[src/rtl/sign_extend_pkg.sv]
// Shared constants for the RV32 immediate formatter: format select codes and
// a legality helper used by both the decoder and the output stage.
package sign_extend_pkg;

  localparam int INST_W = 32;
  localparam int FMT_W  = 3;

  localparam logic [FMT_W-1:0] IMM_B = 3'b000;
  localparam logic [FMT_W-1:0] IMM_I = 3'b001;
  localparam logic [FMT_W-1:0] IMM_S = 3'b010;
  localparam logic [FMT_W-1:0] IMM_U = 3'b011;
  localparam logic [FMT_W-1:0] IMM_J = 3'b100;

  // Codes above IMM_J carry no immediate format.
  function automatic logic fmt_is_legal(input logic [FMT_W-1:0] fmt);
    return (fmt <= IMM_J);
  endfunction

endpackage

[src/rtl/sign_extend_imm_decode.sv]
// Combinational immediate formatter: gathers the scattered immediate bits of
// an RV32 instruction for the selected format and sign-extends to XLEN.
module imm_decode
  import sign_extend_pkg::*;
#(
  parameter int XLEN = 32
) (
  input  logic [INST_W-1:0] instruction,
  input  logic [FMT_W-1:0]  inst_type,
  output logic [XLEN-1:0]   imm,
  output logic              illegal
);

  logic [31:0] w_imm32;
  logic        w_sign;
  logic        w_unused_opcode;

  assign w_sign = instruction[31];

  // The opcode field never participates: the format comes from inst_type alone.
  assign w_unused_opcode = ^instruction[6:0];

  always_comb begin
    w_imm32 = '0;
    case (inst_type)
      IMM_I: w_imm32 = {{20{w_sign}}, instruction[31:20]};
      IMM_S: w_imm32 = {{20{w_sign}}, instruction[31:25], instruction[11:7]};
      IMM_B: w_imm32 = {{19{w_sign}}, w_sign, instruction[7], instruction[30:25],
                        instruction[11:8], 1'b0};
      IMM_U: w_imm32 = {instruction[31:12], 12'b0};
      IMM_J: w_imm32 = {{11{w_sign}}, w_sign, instruction[19:12], instruction[20],
                        instruction[30:21], 1'b0};
      default: w_imm32 = '0;
    endcase
  end

  assign illegal = !fmt_is_legal(inst_type);

  // Bit 31 of the 32-bit immediate is the sign for every format, U included.
  generate
    if (XLEN > 32) begin : g_wide
      assign imm = {{(XLEN-32){w_imm32[31]}}, w_imm32};
    end else begin : g_native
      assign imm = w_imm32[XLEN-1:0];
    end
  endgenerate

endmodule

[src/rtl/sign_extend.sv]
// Registered immediate extractor: one-cycle pipeline stage around imm_decode
// with valid tracking, illegal-format flag and asynchronous active-low reset.
module sign_extend
  import sign_extend_pkg::*;
#(
  parameter int XLEN = 32
) (
  input  logic              clk,
  input  logic              rst_n,
  input  logic              in_valid,
  input  logic [INST_W-1:0] instruction,
  input  logic [FMT_W-1:0]  inst_type,
  output logic [XLEN-1:0]   out,
  output logic              out_valid,
  output logic              type_err
);

  logic [XLEN-1:0] w_imm;
  logic            w_illegal;

  logic [XLEN-1:0] r_out;
  logic            r_out_valid;
  logic            r_type_err;

  imm_decode #(
    .XLEN(XLEN)
  ) u_imm_decode (
    .instruction(instruction),
    .inst_type  (inst_type),
    .imm        (w_imm),
    .illegal    (w_illegal)
  );

  // out/type_err only load on valid input so they hold through idle cycles.
  always_ff @(posedge clk or negedge rst_n) begin
    if (!rst_n) begin
      r_out       <= '0;
      r_out_valid <= 1'b0;
      r_type_err  <= 1'b0;
    end else begin
      r_out_valid <= in_valid;
      if (in_valid) begin
        r_out      <= w_illegal ? '0 : w_imm;
        r_type_err <= w_illegal;
      end
    end
  end

  assign out       = r_out;
  assign out_valid = r_out_valid;
  assign type_err  = r_type_err;

endmodule

[config.mk]
export PLATFORM = ihp-sg13g2
export DESIGN_NAME = sign_extend
export DESIGN_NICKNAME = d
export VERILOG_FILES = /design/src/rtl/sign_extend_pkg.sv /design/src/rtl/sign_extend_imm_decode.sv /design/src/rtl/sign_extend.sv
export SDC_FILE = /design/constraint.sdc
export NUM_CORES = 1
export LEC_CHECK = 0
export BUFFER_PORTS_ARGS = -buffer_cell sg13g2_buf_2
export CORE_MARGIN = 20
export CORE_UTILIZATION = 36
export CTS_CLUSTER_SIZE = 8
export DETAILED_ROUTE_END_ITERATION = 7
export GPL_ROUTABILITY_DRIVEN = 0
export PLACE_DENSITY = 0.73
export SLEW_MARGIN = 10
export SYNTH_ARGS = -nofsm -noshare
export SYNTH_HDL_FRONTEND = slang
export SYNTH_SLANG_ARGS = --single-unit
[constraint.sdc]
create_clock -name clk -period 1.4 [get_ports clk]
set_clock_uncertainty 0.1 [all_clocks]
set_input_delay 0.14 -clock clk [delete_from_list [all_inputs] [get_ports clk]]
set_output_delay 0.14 -clock clk [all_outputs]
set_load 0.02 [all_outputs]
# Yosys cells after proc, flatten, opt, wreduce, memory -nomap -nowiden
# Cells that the tools add are included.
[totals] reg_bits=34 latch_bits=0 ramBits=0 romBits=0 input_bits=38 wordCells=12 n_memories=0
[classes] addsub=0 n_mul=0 div=0 order_cmp=1 eq_ne=4 shifts=0 muxes=2 bitwise_logic=0 reduce_logical=2
[ops] cell="one-hot mux 32 bit (5 select lines)" count=1
[ops] cell="2-to-1 mux 32 bit" count=1
[ops] cell="equality test 3 x 2 -> 1 bit, second input constant" count=2
[ops] cell="equality test 3 x 1 -> 1 bit, second input constant" count=1
[ops] cell="equality test 3 bit, second input constant" count=1
[ops] cell="less-or-equal comparator 3 bit, second input constant" count=1
[ops] cell="logical NOT 3 bit" count=1
[ops] cell="logical NOT 1 bit" count=1

# Depth between registers and ports, before layout
# Gate-level depths: netlist of the first run.
[logic_depth] ltp_word=3 mapped_depth=6

# Modules after synthesis
# From an unflattened synthesis of the first run, not the netlist that was laid out.
[hier_totals] hier_cells=197 hier_area_um2=3806.4
[by_module_without_submodules] module="sign_extend" n_inst=1 cells_each=107 area_each_um2=2835.9 seq_area_each_um2=1665.6
[by_module_without_submodules] module="imm_decode" n_inst=1 cells_each=90 area_each_um2=970.5 seq_area_each_um2=0.0

# Worst setup path before layout of the first run
# No wires, ideal clock.
[synth_timing] kind="in2reg" from="input port inst_type[0]" to="register r_out[21] (netlist: out[21])" arrival_time_ps=642 path_slack_ps=538 cell_stages=6 path_buffers=2 cell_sequence="buf_8 > nor2b_1 > and2_1 > buf_4 > nand3_1 > nand3_1"
[synth_between] elab_chain_cells=3
[synth_rtl] item="start: declaration" line_no="sign_extend.sv:12" source="input logic [FMT_W-1:0] inst_type,"
[synth_rtl] item="equality test 3 bit (tied with other cells)" line_no="sign_extend_imm_decode.sv:25" source="case (inst_type)"
[synth_rtl] item="one-hot mux 32 bit (5 select lines)" line_no="sign_extend_imm_decode.sv:25"
[synth_rtl] item="2-to-1 mux 32 bit (*)" line_no="sign_extend.sv:43" source="r_out <= w_illegal ? '0 : w_imm;"
[synth_rtl] item="end signal: assignment" line_no="sign_extend.sv:43"
[synth_rtl] item="end: declaration" line_no="sign_extend.sv:21" source="logic [XLEN-1:0] r_out;"
# Mark *: on every way between the ends. The rest lies on a longest branch, timed or not.
# A chain may end at the register's enable or synchronous reset.

# Final worst setup path of the first run
[layout_timing] from="input port inst_type[0]" to="register r_out[19] (netlist: out[19])"
# The elaborated chain is that of the path after synthesis.

==> results of run 1 <==
## timing repair
item                      in CTS  in global routing
hold buffers                   9                  1
hold endpoints to repair       9                  1
setup buffers                  0                  0
## sequential cells by signal (all words and copies together) (netlist names)
name	count
out_valid	1
out	32
type_err	1
## metal layers
layer	global-route usage [%]	vias up	share of wire [%]
Metal4	0	0	1.0
Metal1	-	765	-
Metal3	8.607	19	44
Metal5	0	-	0
Metal2	14.38	606	55
## final timing paths
path / start / end / slack, ps / cells after the start
setup / recovery: inst_type[0] / out[19] / 460 / 6
hold / removal: instruction[13] / out[13] / 6 / 3
setup reg to reg: out[9] / out[9] / 860 / 2
hold reg to reg: out[10] / out[10] / 190 / 2
max in group asynchronous: rst_n / out[22] / 840 / 2
min in group asynchronous: rst_n / out[17] / 60 / 1
## cell usage after synthesis, drive strengths merged
master	count
dfrbpq	34
nand2	24
a21oi	23
nand3	17
buf	11
inv	11
o21ai	11
nor2	8
nand2b	7
a22oi	6
nor2b	4
and2	2
mux2	2
a21o	1
nand3b	1
nor3	1
xnor2	1
## critical path, delay by kind of cell
kind	cells	cell delay (ps)
AO/OA/AOI/OAI	3	480
buffers and inverters	2	220
AND/OR/NAND/NOR	1	100
## metrics by stage
step | worst slack (ps) | instance area (µm²)
floorplan | 537.7 | 2872
global placement | 253.1 | 3418
detailed placement | 247.1 | 3418
CTS | 485.6 | 3729
global route | 359.6 | 3745
finish | 455.0 | 3745
## cell usage in the layout, fill, tap and decap left out, drive strengths merged
| cell type | instances |
|---|---|
| a21o | 1 |
| a21oi | 23 |
| a22oi | 6 |
| and2 | 2 |
| buf | 91 |
| dfrbpq | 34 |
| dlygate4sd3 | 10 |
| inv | 17 |
| mux2 | 2 |
| nand2 | 24 |
| nand2b | 7 |
| nand3 | 17 |
| nand3b | 1 |
| nor2 | 8 |
| nor2b | 4 |
| nor3 | 1 |
| o21ai | 11 |
| xnor2 | 1 |
## logic make-up after synthesis
| kind of cell | after synthesis |
|---|---|
| simple gates | 64 |
| compound gates | 41 |
| flops | 34 |
| buf+inv | 22 |
| mux | 2 |
| xor+xnor | 1 |
## power by group
group / internal, W / total, W / switching [W]
clock network: 0.000248 / 0.000481 / 0.000233
registers: 0.00142 / 0.00144 / 0.0000285
logic: 0.000135 / 0.000312 / 0.000177
## area by class of cell
class | count | share of cell area [%]
sequential | 34 | 44.48
clock buffer | 9 | 3.488
clock inverter | 6 | 0.8721
multi-input combinational | 108 | 26.11
inverter | 11 | 1.599
timing repair buffer | 92 | 23.45
==> summary.txt, run 1 <==
Run status
  • Run status: completed

Drt
  • Antenna Nets Post-Route: 0
  • Drt drc: 0
  • Routed Metal4 length: between 60 and 70 µm
  • Initial DRC count: 77
  • Routed vias: 1390
  • DRT Wirelength: approximately 6.5 mm
  • Metal3 wire length: about 2.9 mm
  • TritonRoute pass-1 iters: 4
  • Metal2 WL: about 3.6 mm
  • Vias per cell: 5.346
  • Routed WL per cell: around 25 µm

STA
  • Rel. slew slack: between 80 and 90%
  • Total Neg Setup Slack: 0 ps
  • Final period util: 67.50%
  • Pins over their fanout limit: 0
  • Slew Viols, Final: 0
  • Post-layout minimum cycle time: about 940 ps
  • Max Freq: approximately 1.1 GHz
  • Hold Vio Cnt, Final: 0
  • Worst Tran Pin Value: roughly 360 ps
  • # setup viols final: 0
  • RSZ-0062 raised after global routing: no
  • Worst hold slack: 6.199 ps

Synthesis
  • Compound-Gate Fraction of Synth Area: 13.64%
  • YS warnings: 1
  • Synth top area share: 58.00%
  • Synth top area cells: dfrbpq_1 58%, a21oi_1 6.9%, nand2_1 6.1%, nand3_1 5.4%, o21ai_1 3.5%
  • Mapped Nets: 202
  • Syn Std Cell Area: 2872 µm²
  • Cells after Synth: roughly 160
  • Seq/Total Area, Yosys: roughly 58%
  • Synth area leader: dfrbpq_1
  • Largest family of logic cells by synthesized area: simple AND/OR/NAND/NOR gates
  • Multiplexer share of the synthesized area: under 10%
  • XOR/XNOR share of the synthesized area: less than 1%
  • Synth Register Bits: 34
  • Simple-gate area share of the yosys netlist: about 19%
  • Syn Area/Cell: between 15 and 20 µm²
  • Synth cell types: 24

GRT
  • GRT Total Usage: 5.577%
  • Number of global-route vias before repair: about 1500
  • Wire length of the first global-routing pass: about 9.6 mm
  • Pin count of the biggest net entering global routing: 9
  • Initial antenna violation count: 0
  • GRT Residual Overflow: 0

Power and ir drop
  • Total power: approximately 0.0022 W
  • Cell area power density: between 500 and 600 nW/µm²
  • Leak Pwr: ~250 nW
  • Maximum VDD drop: 0.01206 V

Clock network
  • CTS root buf: buf_4
  • H-tree levels: 3
  • Reg clk slew, reported paths: approximately 40 ps
  • Clk sink count: 34
  • Clock buffer depth: 2
  • CTS Buf Count: 9
  • Clock Latency Late Sink: roughly 220 ps
  • CTS tree: built
  • # resized after CTS: 0

Floorplan
  • Tap Cells: 0
  • Die area: roughly 17000 µm²
  • Io pins: 72
  • Initial Util: between 30% and 40%
  • Die H: ~130 µm
  • Die X-Extent: approximately 130 µm
  • Core area: around 7400 µm²
  • Row count: 22

Cells and area
  • Non-Filler Instances: 260
  • Synth-to-Final Area Change: 30.39%
  • Area of the multi-input gates: about 1000 µm²
  • FILL cells: 433
  • Final core occ: about half
  • Fraction of layout instances using a drive strength above 1: 30.38%
  • Final-stage net count: 294
  • Diode count: 0
  • FF+latch area: around 1700 µm²

Setup path
  • Crit. End Element: flip-flop
  • CP Class: input pin to flip-flop
  • Worst setup SP type: input pin
  • Crit-path max FO: 8
  • Crit path DAT: 940 ps
  • Slowest cell on crit path: o21ai_1
  • Slowest stage delay, CP: about 300 ps
  • Most frequent CP cell: a21oi_1
  • Cells along the critical path: buf_2, buf_1, and2_1, o21ai_1, a21oi_1, a21oi_1
  • CP required: about 1400 ps

Placed design
  • Placed Cells: about 240
  • Port bufs: 64
  • Dpl hpwl: approximately 5.0 mm

Run
  • Max Cap Viol: 0

Worst hold path
  • Worst min path class: input pin to flip-flop
No activity file was read; power rests on OpenSTA's default activity.
==> run 2: changes to the inputs <==
clock period = 0.9 ns   (was 1.4 ns; I/O delays follow)
==> run 2 against run 1 <==
Effect of this change: sequential share of layout area decreased by 4.2 points; clock-buffer cell count did not move; first-iteration DRC count up 36%; combinational power grew 77%; critical path depth shrank 3; global-route usage is 0.39 points higher; via count up 7.4%; power increased by 58%; final cell count increased by 11%; die area unchanged.
==> summary.txt, run 2 (synthesized netlist as in run 1, its figures left out) <==
Cells and area
  • Diode count: 0
  • Commonest non-fill, non-tap cell in the layout: buf_2
  • Synth-to-Final Area Change: 44.16%
  • Most frequent cells in the layout: 70 x buf_2, 34 x dfrbpq_1, 25 x dlygate4sd3_1
  • Non-Filler Instances: roughly 290
  • Fraction of layout instances using a drive strength above 1: 29.86%
  • Final-stage net count: 322
  • Max FFs per register: 32
  • Final core occ: between 50% and 60%

GRT
  • Initial antenna violation count: 0
  • GRT Residual Overflow: 0
  • Number of global-route vias before repair: 1586
  • GRT Total Usage: between 5 and 6%
  • Pin count of the biggest net entering global routing: 9
  • Wire length of the first global-routing pass: 10.40 mm

Run status
  • Run status: completed

Floorplan
  • Row count: 22
  • Tap Cells: 0
  • Die X-Extent: 129.3 µm
  • Io pins: 72
  • Die area: 16720 µm²
  • Die H: between 100 and 150 µm
  • Initial Util: around 39%
  • Core area: 7385 µm²

STA
  • Pins over their fanout limit: 0
  • Final period util: 94.36%
  • # setup viols final: 0
  • Worst Tran Pin Value: ~220 ps
  • Slew Viols, Final: 0
  • Max Freq: roughly 1.2 GHz
  • Hold Vio Cnt, Final: 0
  • RSZ-0062 raised after global routing: no
  • Rel. slew slack: roughly nine tenths
  • Post-layout minimum cycle time: approximately 850 ps

Drt
  • Initial DRC count: between 100 and 150
  • Antenna Nets Post-Route: 0
  • DRT Wirelength: between 6 and 7 mm
  • Metal3 wire length: about 2.9 mm
  • Routed Metal4 length: between 100 and 150 µm
  • Vias per cell: just over 5
  • Routed vias: 1493
  • Drt drc: 0
  • Routed WL per cell: approximately 24 µm
  • Metal2 WL: between 3 and 4 mm
  • TritonRoute pass-1 iters: 4

Setup path
  • Crit path DAT: slightly below 800 ps
  • CP required: between 800 and 900 ps
  • CP Class: input pin to asynchronous set/reset pin
  • Crit-path max FO: 8
  • Crit. End Element: asynchronous set/reset pin
  • Worst setup SP type: input pin
  • R2R Setup Slk: approximately 370 ps

Placed design
  • Dpl hpwl: 5.245 mm
  • Placed Cells: 248
  • Port bufs: 64

Clock network
  • Clk sink count: 34
  • H-tree levels: 3
  • CTS root buf: buf_4
  • # resized after CTS: 0
  • Reg clk slew, reported paths: ~40 ps
  • Clock Latency Late Sink: between 200 and 250 ps
  • Setup Buffers After CTS: 0
  • CTS Buf Count: 9
  • Clock buffer depth: 2
  • CTS tree: built

Power and ir drop
  • Cell area power density: roughly 860 nW/µm²
  • Leak Pwr: between 200 and 250 nW
  • Maximum VDD drop: approximately 0.0085 V

Worst hold path
  • Worst min path class: input pin to flip-flop

Run
  • Max Cap Viol: 0
run 2: cell types whose count changed in the layout (fill, tap and decap cells not counted):
cell / before / now
buf_1: 16 / 22
buf_2: 66 / 70
buf_8: 0 / 3
dlygate4sd3_1: 10 / 25
run 2: stage by stage:
step / instance area (µm²) / power (W) / setup TNS, ps / setup WS [ps] / hold slack [ps]
6_report: 4140 / 0.003542 / 0 / 50.75 / 26.27
5_1_grt: 4140 / 0.003687 / 0 / 7.113 / 25.03
4_1_cts: 4140 / 0.003572 / 0 / 49.42 / 21.74
3_5_place_dp: 3569 / 0.002760 / -121.1 / -24.72 / 177.2
3_3_place_gp: 3569 / 0.002750 / -64.27 / -12.21 / 172.4
2_1_floorplan: 2872 / 0.002513 / 0 / 87.70 / 22.23
run 2: worst paths after layout:
path | depth (start not counted) | start | endpoint
setup / recovery | 3 | rst_n | out[16]
hold / removal | 2 | in_valid | out_valid
setup reg to reg | 2 | out[6] | out[6]
hold reg to reg | 2 | out[7] | out[7]
max in group clk | 5 | instruction[20] | out[11]
min in group asynchronous | 2 | rst_n | out[17]
run 2: final cells by class:
class	count	area (µm²)
clock buffer	9	130.6
clock inverter	6	32.66
fill	423	3244
inverter	11	59.88
multi-input combinational	108	978.0
sequential	34	1666
timing repair buffer	120	1274
run 2: where the power goes:
| group | internal, W | switching [W] |
|---|---|---|
| sequential | 0.00220 | 0.0000456 |
| combinational | 0.000264 | 0.000288 |
| clock | 0.000385 | 0.000357 |
run 2: per-layer routing:
layer	GRT usage [%]	part of all wire (%)	vias up
Metal5	0	0	-
Metal1	-	-	827
Metal4	0	1.6	0
Metal2	15.77	55	638
Metal3	8.914	43	28
run 2: critical path, stage by stage:
cell and delay, ps:
dlygate4sd3_1 340, buf_2 130, buf_1 230
run 2: repair_timing:
item | 4_1_cts | 5_1_grt
endpoints found under the setup margin | 0 | 0
endpoints found under the hold margin | 25 | 0
hold buffers | 25 | 0
==> run 3: changes to the inputs <==
CORE_UTILIZATION = 49   (was 36)
PLACE_DENSITY = 0.92   (was 0.73)
==> run 3 against run 2 <==
Effect of this change: global-route usage up 1.4 points; critical path depth rose by 2; sequential share of layout area rose by 1.0 points; sequential power is essentially flat; highest routed layer unchanged; first-iteration DRC count shrank 30%; wire length up 5.3%; largest cell class unchanged; die area down 19%; fmax increased by 0.62%; worst setup slack improved by 5.2 ps; via count grew 5.5%; register-to-register slack got worse by 40 ps.
==> summary.txt, run 3 (synthesized netlist as in run 1, its figures left out) <==
Power and ir drop
  • Switching power total: roughly 0.00071 W
  • Internal power: approximately 0.0028 W
  • Comb power frac: approximately 15%
  • Maximum VDD drop: 0.008366 V
  • Register share of total power: 63.4%
  • Leak Pwr: approximately 120 nW
  • Sw frac: between 10% and 20%
  • Clock power share: a little over a fifth
  • Cell area power density: 878.5 nW/µm²

Cells and area
  • Design Area, Final: roughly 4000 µm²
  • Commonest non-fill, non-tap cell in the layout: buf_2
  • Most frequent cells in the layout: 72 x buf_2, 34 x dfrbpq_1, 24 x nand2_1
  • Final-stage net count: 314
  • FILL cells: approximately 240
  • Fraction of layout instances using a drive strength above 1: 30.71%
  • Final core occ: 73.62%
  • Diode count: 0
  • Synth-to-Final Area Change: 40.49%
  • Max FFs per register: 32

Setup path
  • CP Class: input pin to flip-flop
  • Worst setup SP type: input pin
  • Slowest cell on crit path: dlygate4sd3_1
  • Cells along the critical path: dlygate4sd3_1, buf_2, mux2_1, o21ai_1, a22oi_1
  • CP bufs+invs: 2
  • Crit-path max FO: 3
  • Crit path DAT: between 800 and 900 ps
  • Crit. End Element: flip-flop
  • Slowest stage delay, CP: around 360 ps
  • CP delay by family, top: buffers and inverters
  • CP required: about 890 ps

Floorplan
  • Initial Util: between 50% and 60%
  • Tap Cells: 0
  • Io pins: a little over 70
  • Row count: 19
  • Core area: about 5500 µm²
  • Die H: ~120 µm
  • Die X-Extent: about 120 µm
  • Die area: 13590 µm²

STA
  • Max Freq: roughly 1.2 GHz
  • RSZ-0062 raised after global routing: no
  • Worst Tran Pin Value: 212.1 ps
  • Slew Viols, Final: 0
  • Rel. slew slack: between 90% and 100%
  • Final period util: 93.78%
  • Setup ws final: 55.95 ps
  • Post-layout minimum cycle time: around 840 ps
  • Worst hold slack: around 11 ps
  • # setup viols final: 0
  • Pins over their fanout limit: 0
  • Hold Vio Cnt, Final: 0

Clock network
  • Clock buffer depth: 2
  • Clk sink count: 34
  • Reg clk slew, reported paths: approximately 40 ps
  • CTS Buf Count: 9
  • H-tree levels: 3
  • CTS tree: built
  • Setup Buffers After CTS: 0
  • CTS root buf: buf_4
  • Clock Latency Late Sink: 210 ps

Worst hold path
  • Worst min path class: input pin to flip-flop

Placed design
  • Dpl cell area: 3496 µm²
  • Worst slack, placed: -35.20 ps
  • Dpl hpwl: between 5 and 6 mm
  • Port bufs: 64

Run status
  • Run status: completed

GRT
  • Pin count of the biggest net entering global routing: 9
  • GRT Residual Overflow: 0
  • Wire length of the first global-routing pass: 10.97 mm
  • Initial antenna violation count: 0
  • GRT Total Usage: ~7.4%
  • Number of global-route vias before repair: between 1500 and 2000

Drt
  • DRT Wirelength: around 7 mm
  • Vias per cell: ~5.6
  • Antenna Nets Post-Route: 0
  • TritonRoute pass-1 iters: 4
  • Routed WL per cell: 25.75 µm
  • Drt drc: 0
  • Routed vias: ~1600
  • Initial DRC count: 74

Run
  • Max Cap Viol: 0
run 3: cell count changes in the layout (fill, tap and decap cells not counted), sizes merged:
cell,previous run,this run
buf,104,98
dlygate4sd3,25,23
run 3: cell type report:
type                       instances  area (µm²)  share of cell area [%]
sequential                        34        1666                   41.28
timing repair buffer             112        1168                   28.96
multi-input combinational        108       978.0                   24.24
clock buffer                       9       130.6                   3.237
inverter                          11       59.88                   1.484
clock inverter                     6       32.66                  0.8094
run 3: per-layer routing:
metal   up-vias  global-route usage, %  routed length [µm]
Metal5        -                      0                   0
Metal3       44                  9.935                2783
Metal2      728                  21.18                4111
Metal4        0                      0                 313
Metal1      803                      -                   -
run 3: path summary, 6_finish.rpt:
check                                     start  endpoint  slack, ps  depth (start not counted)
worst min register to register           out[8]    out[8]        190                          2
worst max-delay path            instruction[20]   out[11]         60                          5
max in group asynchronous                 rst_n   out[26]        250                          2
min in group asynchronous                 rst_n   out[23]         80                          2
worst min-delay path            instruction[10]    out[3]         10                          3
worst max register to register          out[20]   out[20]        330                          2
run 3: tightest hold or removal path, stage by stage:
cell     delay [ps]
buf_2            60
a22oi_1          80
a21oi_1          70
run 3: per-stage QoR:
stage | TNS (ps) | cells | power, W
global route | 0 | 280 | 0.003664
finish | 0 | 280 | 0.003545
detailed placement | -209.0 | 242 | 0.002750
CTS | 0 | 279 | 0.003535
global placement | 0 | 242 | 0.002730
floorplan | 0 | 164 | 0.002513
run 3: repair_timing:
| item | in CTS | in global routing |
|---|---|---|
| gates resized for setup | 0 | 0 |
| hold buffers | 22 | 1 |
| hold endpoints to repair | 23 | 3 |
run 3: power groups by stage:
stage	logic [W]	registers (W)	clock network (W)
floorplan	0.000163	0.00235	0
global placement	0.000468	0.00226	0
detailed placement	0.000483	0.00227	0
CTS	0.000541	0.00225	0.000746
global route	0.000594	0.00226	0.000812
finish	0.000546	0.00225	0.000750
